**config.mk**
```make
export PLATFORM = ihp-sg13g2
export DESIGN_NAME = io_port_flat
export DESIGN_NICKNAME = d
export VERILOG_FILES = /design/src/rtl/io_port_if.sv /design/src/rtl/io_port.sv /design/src/flat_wrapper.sv
export SDC_FILE = /design/constraint.sdc
export NUM_CORES = 1
export LEC_CHECK = 0
export BUFFER_PORTS_ARGS = -buffer_cell sg13g2_buf_2
export CAP_MARGIN = 20
export CORE_MARGIN = 22
export CORE_UTILIZATION = 54
export DETAILED_ROUTE_END_ITERATION = 8
export GPL_TIMING_DRIVEN = 0
export MAX_ROUTING_LAYER = Metal4
export PLACE_DENSITY_LB_ADDON = 0.08
export SYNTH_ARGS = -nofsm -noshare
export SYNTH_HDL_FRONTEND = slang
export SYNTH_SLANG_ARGS = --single-unit
```
**constraint.sdc**
```tcl
create_clock -name clk -period 1.6 [get_ports clk]
set_clock_uncertainty 0.05 [all_clocks]
set_input_delay 0.48 -clock clk [delete_from_list [all_inputs] [get_ports clk]]
set_output_delay 0.48 -clock clk [all_outputs]
set_load 0.02 [all_outputs]
```
**src/rtl/io_port_if.sv**
```systemverilog
// Processor-side bus between the pico MIPS decoder/register file and io_port.
// Handshake: stall=1 means the current STIN has no data yet; the core holds PC and suppresses the write.
interface io_port_if #(
    parameter int DATA_W = 8
);
    logic              read_in;
    logic              write_out;
    logic [DATA_W-1:0] wr_data;
    logic [DATA_W-1:0] rd_data;
    logic              stall;

    modport master (
        output read_in, write_out, wr_data,
        input  rd_data, stall
    );

    modport slave (
        input  read_in, write_out, wr_data,
        output rd_data, stall
    );
endinterface

```
**src/rtl/io_port.sv**
```systemverilog
// STIN/LOUT responder: debounced push-button latches switches into a one-entry buffer,
// STIN stalls until the buffer is full, LOUT drives an LED register.
module io_port #(
    parameter int DATA_W          = 8,
    parameter int DEBOUNCE_CYCLES = 4
) (
    input  logic              clk,
    input  logic              reset,
    io_port_if.slave          bus,
    input  logic [DATA_W-1:0] sw_data,
    input  logic              sw_strobe,
    output logic [DATA_W-1:0] led_out,
    output logic              led_valid,
    output logic              overrun,
    output logic [1:0]        dbg_state,
    output logic              dbg_in_full,
    output logic              dbg_press
);
    localparam int CNT_W = $clog2(DEBOUNCE_CYCLES + 1);
    localparam logic [CNT_W-1:0] CNT_LAST = CNT_W'(DEBOUNCE_CYCLES - 1);

    localparam logic [1:0] IDLE         = 2'd0;
    localparam logic [1:0] PRESS_WAIT   = 2'd1;
    localparam logic [1:0] PRESSED      = 2'd2;
    localparam logic [1:0] RELEASE_WAIT = 2'd3;

    logic             sync1, s;
    logic [1:0]       state_q, state_d;
    logic [CNT_W-1:0] cnt_q, cnt_d;
    logic             press;
    logic [DATA_W-1:0] in_buf;
    logic             in_full;
    logic             consume;

    always_ff @(posedge clk) begin
        if (reset) begin
            sync1 <= 1'b0;
            s     <= 1'b0;
        end else begin
            sync1 <= sw_strobe;
            s     <= sync1;
        end
    end

    always_comb begin
        state_d = state_q;
        cnt_d   = cnt_q;
        press   = 1'b0;
        case (state_q)
            IDLE: begin
                if (s) begin
                    state_d = PRESS_WAIT;
                    cnt_d   = CNT_W'(1);
                end
            end
            PRESS_WAIT: begin
                if (!s) begin
                    state_d = IDLE;
                    cnt_d   = '0;
                end else if (cnt_q == CNT_LAST) begin
                    state_d = PRESSED;
                    press   = 1'b1;
                end else begin
                    cnt_d = cnt_q + CNT_W'(1);
                end
            end
            PRESSED: begin
                if (!s) begin
                    state_d = RELEASE_WAIT;
                    cnt_d   = CNT_W'(1);
                end
            end
            RELEASE_WAIT: begin
                // A bounce back high returns to PRESSED without a new event.
                if (s) begin
                    state_d = PRESSED;
                end else if (cnt_q == CNT_LAST) begin
                    state_d = IDLE;
                    cnt_d   = '0;
                end else begin
                    cnt_d = cnt_q + CNT_W'(1);
                end
            end
            default: begin
                state_d = IDLE;
                cnt_d   = '0;
            end
        endcase
    end

    always_ff @(posedge clk) begin
        if (reset) begin
            state_q <= IDLE;
            cnt_q   <= '0;
        end else begin
            state_q <= state_d;
            cnt_q   <= cnt_d;
        end
    end

    assign consume = bus.read_in & in_full;

    always_ff @(posedge clk) begin
        if (reset) begin
            in_buf  <= '0;
            in_full <= 1'b0;
            overrun <= 1'b0;
        end else if (press) begin
            // A read consuming the old value frees the slot for this press.
            if (!in_full || consume) begin
                in_buf  <= sw_data;
                in_full <= 1'b1;
            end else begin
                overrun <= 1'b1;
            end
        end else if (consume) begin
            in_full <= 1'b0;
        end
    end

    always_ff @(posedge clk) begin
        if (reset) begin
            led_out   <= '0;
            led_valid <= 1'b0;
        end else if (bus.write_out) begin
            led_out   <= bus.wr_data;
            led_valid <= 1'b1;
        end
    end

    assign bus.rd_data = in_buf;
    assign bus.stall   = bus.read_in & ~in_full & ~reset;

    assign dbg_state   = state_q;
    assign dbg_in_full = in_full;
    assign dbg_press   = press & ~reset;
endmodule

```
**src/flat_wrapper.sv**
```systemverilog
// flat-port wrapper written by rule: the top's interface ports become plain ports
module io_port_flat 
#(
    parameter int DATA_W          = 8,
    parameter int DEBOUNCE_CYCLES = 4
)
  (clk, reset, sw_data, sw_strobe, led_out, led_valid, overrun, dbg_state, dbg_in_full, dbg_press, bus_read_in, bus_write_out, bus_wr_data, bus_rd_data, bus_stall);
  io_port_if #(.DATA_W(DATA_W)) bus_i ();
  input  logic clk;
  input  logic reset;
  input  logic [DATA_W-1:0] sw_data;
  input  logic sw_strobe;
  output logic [DATA_W-1:0] led_out;
  output logic led_valid;
  output logic overrun;
  output logic [1:0] dbg_state;
  output logic dbg_in_full;
  output logic dbg_press;
  input wire logic [$bits(bus_i.read_in)-1:0] bus_read_in;
  input wire logic [$bits(bus_i.write_out)-1:0] bus_write_out;
  input wire logic [$bits(bus_i.wr_data)-1:0] bus_wr_data;
  output wire logic [$bits(bus_i.rd_data)-1:0] bus_rd_data;
  output wire logic [$bits(bus_i.stall)-1:0] bus_stall;
  assign bus_i.read_in = bus_read_in;
  assign bus_i.write_out = bus_write_out;
  assign bus_i.wr_data = bus_wr_data;
  assign bus_rd_data = bus_i.rd_data;
  assign bus_stall = bus_i.stall;
  io_port #(.DATA_W(DATA_W), .DEBOUNCE_CYCLES(DEBOUNCE_CYCLES)) u_core (.clk(clk), .reset(reset), .bus(bus_i), .sw_data(sw_data), .sw_strobe(sw_strobe), .led_out(led_out), .led_valid(led_valid), .overrun(overrun), .dbg_state(dbg_state), .dbg_in_full(dbg_in_full), .dbg_press(dbg_press));
endmodule
```
### After elaboration in Yosys (flattened, before gate mapping)

Index checks and enable logic that the tools add are counted.

| operators by class | value |
|---|---|
| add/subtract/negate cells | 1 |
| reductions and logical operators | 9 |
| equal/unequal tests | 11 |
| muxes and demuxes | 20 |
| bitwise operators | 7 |

Operator list:

| kind | number |
|---|---|
| two-way mux 3 bit | 6 |
| two-way mux 2 bit | 6 |
| case mux 3 bit (4 select lines) | 1 |
| case mux 2 bit (4 select lines) | 1 |
| AND reduction 4 bit | 2 |
| two-way mux 1 bit | 6 |
| != test 2 bit (second input constant) | 3 |
| != test 3 bit (second input constant) | 2 |
| AND reduction 2 bit | 3 |
| AND 1 bit | 4 |
| equality test 2 bit (second input constant) | 2 |
| adder 3 x 1 -> 3 bit (second input constant) | 1 |
| equality test 3 x 2 -> 1 bit (second input constant) | 1 |
| != test 3 x 1 -> 1 bit (second input constant) | 1 |
| inverter 1 bit | 3 |
| equality test 2 x 1 -> 1 bit (second input constant) | 1 |
| logical NOT 2 bit | 1 |
| != test 2 x 1 -> 1 bit (second input constant) | 1 |
| nonzero test 2 bit | 1 |
| logical NOT 1 bit | 1 |
| logical OR 1 bit | 1 |

| storage, ports and cells | value |
|---|---|
| word-level logic and storage cells | 57 |
| register bits | 26 |
| output and inout port bits | 23 |
| input bits | 21 |

### Depth between registers and ports, before layout

Gate-level depths: netlist of the first run.

| depth | value |
|---|---|
| depth in word-level cells | 6 |
| depth in mapped cells | 5 |
| gate-level depth less buffers | 4 |

### Worst setup path before layout of the first run

Ideal clock, no wire load.

| timing path | value |
|---|---|
| path type | in2out |
| start | input port reset |
| end | output port dbg_press |
| arrival | 891 ps |
| path slack | 179 ps |
| stages on the path | 3 |
| required time | 1070 ps |
| buffers on the path | 2 |
| path through | buf_1 -> buf_1 -> nor2_1 |

| between the ends | value |
|---|---|
| word-level cells in the longest chain between the ends | 2 |

RTL lines:

| what | RTL line | text |
|---|---|---|
| from (decl) | flat_wrapper.sv:10 | `input logic reset;` |
| inverter 1 bit | io_port.sv:136 | `assign dbg_press = press & ~reset;` |
| AND 1 bit | io_port.sv:136 |  |
| to (decl) | flat_wrapper.sv:18 | `output logic dbg_press;` |

Every way passes these cells.

### Worst setup path after layout of the first run

Ends and elaborated chain as after synthesis.

==> results of run 1 <==
state kept, by name, summed over array words and instances, names as in the netlist:
name,cells
u_core.cnt_q,3
u_core.sync1,1
u_core.led_valid,1
u_core.dbg_state,2
u_core.dbg_in_full,1
u_core.led_out,8
u_core.bus.rd_data,8
u_core.overrun,1
u_core.s,1
kinds of logic (layout without fill, tap and decap cells):
logic type,after synthesis,count (layout)
xor gates and xnor gates,1,1
DFF,26,26
AOI/OAI and AO/OA,28,28
buffers and inverters,12,70
muxes,1,1
other,1,26
and+or+nand+nor,58,58
layout by cell type (no fill, tap or decap):
cell type / Yosys / layout
and2_1: 2 / 2
dfrbpq_2: 0 / 1
nand3_1: 2 / 2
nor2_1: 6 / 6
a21oi_1: 23 / 23
o21ai_1: 4 / 4
mux2_1: 1 / 1
tiehi: 1 / 26
nor3_1: 4 / 3
buf_2: 1 / 51
nor3_2: 0 / 1
and3_1: 1 / 1
buf_8: 1 / 1
buf_1: 5 / 10
nor2b_1: 3 / 3
inv_1: 5 / 7
nand2_2: 0 / 1
a22oi_1: 1 / 1
nand2b_1: 16 / 16
nand4_1: 2 / 2
nor4_2: 1 / 1
dfrbpq_1: 26 / 25
xor2_1: 1 / 1
nand2_1: 21 / 20
buf_4: 0 / 1
critical path, cell delays in order:
cell	delay (ps)
buf_2	90
buf_2	100
buf_2	120
nor2_1	80
buf_2	120
area by class of cell:
cell class	instances	area, sq um
clock buffer	5	45.4
fill	167	931
sequential	26	1280
tie	26	189
clock inverter	2	10.9
buffer	7	72.6
timing repair buffer	51	455
inverter	5	27.2
multi-input combinational	88	797
report_power, final:
part           internal (W)  switching, W   total, W
registers          0.000888    0.00000580   0.000894
logic             0.0000335     0.0000435  0.0000771
clock network     0.0000667      0.000135   0.000201
metrics by stage:
stage	util [%]	setup WS [ps]	TNS, ps	std cells	instance area, sq um
after CTS	74.5	19.1	0	207	2830
after global placement	71.7	39.0	0	194	2730
after floorplan	-	179	0	152	2340
after detailed placement	72.8	-63.5	-63.5	200	2770
after global routing	75.5	6.29	0	210	2870
final	75.5	77.4	0	210	2870
Yosys cell counts (all sizes together):
cell type	number	area, sq um
nand3	2	18.1
buf	7	68.9
xor2	1	14.5
nand2	21	152
nor2b	3	27.2
and2	2	18.1
a22oi	1	10.8
nand2b	16	145
mux2	1	18.1
nand4	2	21.8
dfrbpq	26	1270
a21oi	23	209
inv	5	27.2
nor3	4	36.3
nor2	6	43.5
tiehi	1	7.26
and3	1	12.7
nor4	1	21.8
o21ai	4	36.3
repair_timing:
action / 4_1_cts / 5_1_grt
resized for setup: 4 / 4
hold buffers: 0 / 0
pin swaps: 0 / 2
cloned: 0 / 0
endpoints found under the setup margin: 1 / 2
setup buffers: 0 / 3
layer usage:
metal   global-route usage (%)  wire (um)  vias to the layer above
Metal1                       -          -                      580
Metal2                    17.3       2730                      442
Metal3                    6.86       1650                       23
Metal4                       0         85                        0
Metal5                       -          0                        -
worst paths after layout:
check / endpoint / cells past startpoint / startpoint
setup / recovery: dbg_press / 5 / reset
hold reg to reg: u_core.s$_SDFF_PP0_ / 1 / u_core.sync1$_SDFF_PP0_
hold / removal: u_core.s$_SDFF_PP0_ / 1 / u_core.sync1$_SDFF_PP0_
setup reg to reg: u_core.bus.rd_data[1]$_SDFFE_PP0P_ / 7 / u_core.dbg_state[0]$_SDFFE_PP0P_
==> flow_summary.json, run 1 <==
{
  "critPathKind": "in -> out",
  "layout-drive-gt1-share_pct": 27.1,
  "dieWidth_um": 107,
  "grt_overflow": 0,
  "arrival_ps": 990,
  "powerDensity_nw_per_um2": 408,
  "routed_wl_um": 4460,
  "hp-class": "reg -> reg",
  "die_h_um": 107,
  "antenna_found_initial": 0,
  "r2r_slack_ps": 230,
  "endpoint_kind": "output pin",
  "peakVddDrop_mv": 6.45,
  "status": "completed",
  "nWellTaps": 0,
  "cts.htree.levels": 2,
  "slew_violations": 0,
  "clkLatencyLatePin_ps": 210,
  "relSlewSlack_pct": 91.9,
  "drt_iter0_drc": 49,
  "rsz0062_at_grt": "no",
  "clk_pin_slew_ps": 80,
  "dieArea_sq_um": 11500,
  "synth_cell_type_count": 21,
  "numClockSinks": 26,
  "firstDrtPassIters": 4,
  "synthSimpleGateAreaFrac_pct": 23.0,
  "grt_pass1_wl_um": 6780,
  "total_power_w": 0.00117,
  "fin_crit_sh_pct": 95.2,
  "cts_root_buf": "buf_2",
  "num_vias": 1045,
  "drv_fanout": 0,
  "start_util_pct": 56.9,
  "power_leakage_nw": 74.2,
  "clock_path_buffers": 2,
  "synthXorXnorAreaFrac_pct": 0.671,
  "ys_warn_count": 1,
  "gp_congestion": 0.645,
  "worst_pin_slew_ps": 203,
  "area_growth_pct": 32.8,
  "hold_viol": 0,
  "diodes": 0,
  "grt_pass1_vias": 1018,
  "avgRoutedWirePerCell_um": 21.2,
  "synth.ff_latch_count": 26,
  "cp.required_ps": 1070,
  "critPathLaunchType": "primary input",
  "maxClockFrequency_ghz": 0.657,
  "port_buffers": 42,
  "syn_inst": 127,
  "num-nets-final": 231,
  "antenna_left": 0,
  "grt_max_degree": 9,
  "hold_slack_ps": 214,
  "worst-path-max-fanout": 8,
  "synth_comb_area_leader": "simple AND/OR/NAND/NOR gates",
  "rows": 16,
  "synth_area_per_cell_sq_um": 17.0,
  "grtUsageTotal_pct": 7.93,
  "synth_compound_area_share_pct": 11.8,
  "cts_tree": "done",
  "maxCapViolCount": 0,
  "finalSetupViolations": 0,
  "dp_hpwl_um": 3570,
  "core-area_sq_um": 3800,
  "seq_area_frac_synth_pct": 58.9,
  "routed_via_density": 4.98,
  "period_needed_ps": 1520,
  "cts-buffers-inserted": 5,
  "route.detailed.drc": 0,
  "netlist_area_sq_um": 2160,
  "ios": 44,
  "yosys-mux-area-fraction_pct": 0.839
}
No activity file was read; power rests on OpenSTA's default activity.
==> inputs of run 2 (changes only) <==
--- a/config.mk
+++ b/config.mk
@@ -8,7 +8,8 @@
 export BUFFER_PORTS_ARGS = -buffer_cell sg13g2_buf_2
 export CAP_MARGIN = 20
 export CORE_MARGIN = 22
-export CORE_UTILIZATION = 54
+export CORE_UTILIZATION = 56
+export CTS_BUF_LIST = sg13g2_buf_8
 export DETAILED_ROUTE_END_ITERATION = 8
 export GPL_TIMING_DRIVEN = 0
 export MAX_ROUTING_LAYER = Metal4
==> flow_summary.json, run 2 (synthesis gave the netlist of run 1 again) <==
{
  "port_buffers": 42,
  "finalWorstSetupSlack_ps": 97.5,
  "drv_fanout": 0,
  "cts_hold_buf": 0,
  "tns_ps": 0,
  "cts_tree": "done",
  "crit_slowest_cell": "buf_2",
  "status": "completed",
  "max_stage_delay_ps": 120,
  "cp_common_cell": "buf_2",
  "endpoint_kind": "output pin",
  "finalSetupViolations": 0,
  "maxCapViolCount": 0,
  "period_needed_ps": 1500,
  "grt_max_degree": 9,
  "grt_overflow": 0,
  "dieWidth_um": 106,
  "grt_pass1_wl_um": 6820,
  "cp.required_ps": 1070,
  "die_h_um": 106,
  "rsz0062_at_grt": "no",
  "layout_common_cells": "buf_2 (46), dfrbpq_1 (26), tiehi (26)",
  "num-nets-final": 230,
  "pre_cts_slack_ps": -50.0,
  "routed_wl_um": 4540,
  "peakVddDrop_mv": 4.10,
  "critPathKind": "in -> out",
  "clock_path_buffers": 2,
  "layout_commonest_cell": "buf_2",
  "critical_path_buf_inv_count": 4,
  "gp_congestion": 0.675,
  "critPathLaunchType": "primary input",
  "start_util_pct": 57.8,
  "hold_viol": 0,
  "ios": 44,
  "diodes": 0,
  "area_growth_pct": 34.9,
  "core-area_sq_um": 3740,
  "power_leakage_nw": 68.2,
  "regArea_sq_um": 1270,
  "powerDensity_nw_per_um2": 468,
  "crit_chain": "buf_2 > buf_2 > buf_2 > nor2_1 > buf_2",
  "clkLatencyLatePin_ps": 140,
  "worst_pin_slew_ps": 222,
  "cts_root_buf": "buf_8",
  "arrival_ps": 970,
  "routed_via_density": 4.99,
  "grt_pass1_vias": 1002,
  "avgRoutedWirePerCell_um": 21.7,
  "slew_violations": 0,
  "hp-class": "reg -> reg",
  "final_util_pct": 77.9,
  "relSlewSlack_pct": 91.2,
  "grtUsageTotal_pct": 8.24,
  "antenna_left": 0,
  "numClockSinks": 26,
  "drt_iter0_drc": 65,
  "worst-path-max-fanout": 8,
  "critical_path.top_delay_family": "buffers and inverters",
  "antenna_found_initial": 0,
  "layout-drive-gt1-share_pct": 25.4,
  "maxClockFrequency_ghz": 0.666,
  "clk_pin_slew_ps": 30,
  "firstDrtPassIters": 4,
  "multi_input_comb_area_sq_um": 786,
  "r2r_slack_ps": 200,
  "route.detailed.drc": 0,
  "nWellTaps": 0,
  "dieArea_sq_um": 11300,
  "num_vias": 1043,
  "cts-buffers-inserted": 5,
  "fillers": 164,
  "fin_crit_sh_pct": 93.9,
  "cts.htree.levels": 2,
  "rows": 16,
  "dp_hpwl_um": 3740
}
==> run 2: changes by cell type in the layout (fill, tap and decap cells not counted) <==
| cell | before | now |
|---|---|---|
| nor3_1 | 3 | 4 |
| buf_2 | 51 | 46 |
| nor3_2 | 1 | 0 |
| buf_4 | 1 | 0 |
| buf_8 | 1 | 6 |
| dfrbpq_2 | 1 | 0 |
| dfrbpq_1 | 25 | 26 |
| nand2_1 | 20 | 21 |
| nand2_2 | 1 | 0 |
==> run 2: layout make-up <==
type | instances | share of cell area [%]
Sequential cell | 26 | 43.7
Clock inverter | 2 | 0.373
Inverter | 5 | 0.933
Buffer | 7 | 2.49
Clock buffer | 5 | 4.04
Tie cell | 26 | 6.47
Multi-Input combinational cell | 88 | 26.9
Timing Repair Buffer | 50 | 15.1
==> run 2: worst reg2reg max path, stage by stage (launching register included) <==
cell and delay, ps:
dfrbpq_1 190, buf_1 150, nand4_1 140, nor4_2 250, buf_8 130, buf_1 160, nand2b_1 130, a21oi_1 80
==> run 2: routing by layer <==
layer / wire length, um / track usage [%] / share of wire, % / vias to the layer above
Metal4: 70 / 0 / 1.5 / 0
Metal5: 0 / - / 0 / -
Metal3: 1660 / 7.14 / 37 / 19
Metal1: - / - / - / 578
Metal2: 2810 / 18.0 / 62 / 446
==> run 2: worst paths after layout <==
check	startpoint	to	depth (start not counted)
min	u_core.sync1$_SDFF_PP0_	u_core.s$_SDFF_PP0_	1
max	reset	dbg_press	5
max reg2reg	u_core.dbg_state[0]$_SDFFE_PP0P_	u_core.bus.rd_data[1]$_SDFFE_PP0P_	7
min reg2reg	u_core.sync1$_SDFF_PP0_	u_core.s$_SDFF_PP0_	1
==> run 2: metrics by stage <==
| step | area (sq um) | power, W | cells | hold slack (ps) |
|---|---|---|---|---|
| finish | 2920 | 0.00137 | 209 | 207 |
| global route | 2920 | 0.00140 | 209 | 209 |
| CTS | 2900 | 0.00137 | 207 | 210 |
| detailed placement | 2770 | 0.000987 | 200 | 202 |
| global placement | 2730 | 0.000980 | 194 | 203 |
| floorplan | 2340 | 0.000949 | 152 | 196 |
==> run 2: timing repair <==
item	CTS	global route
setup endpoints to repair	1	3
setup buffers	0	2
pin swaps	0	1
gates resized for setup	1	2
==> run 2: where the power goes <==
part	switching [W]	internal [W]
Sequential	0.00000572	0.000898
Clock	0.000150	0.000234
Combinational	0.0000441	0.0000329
Total	0.000200	0.00117
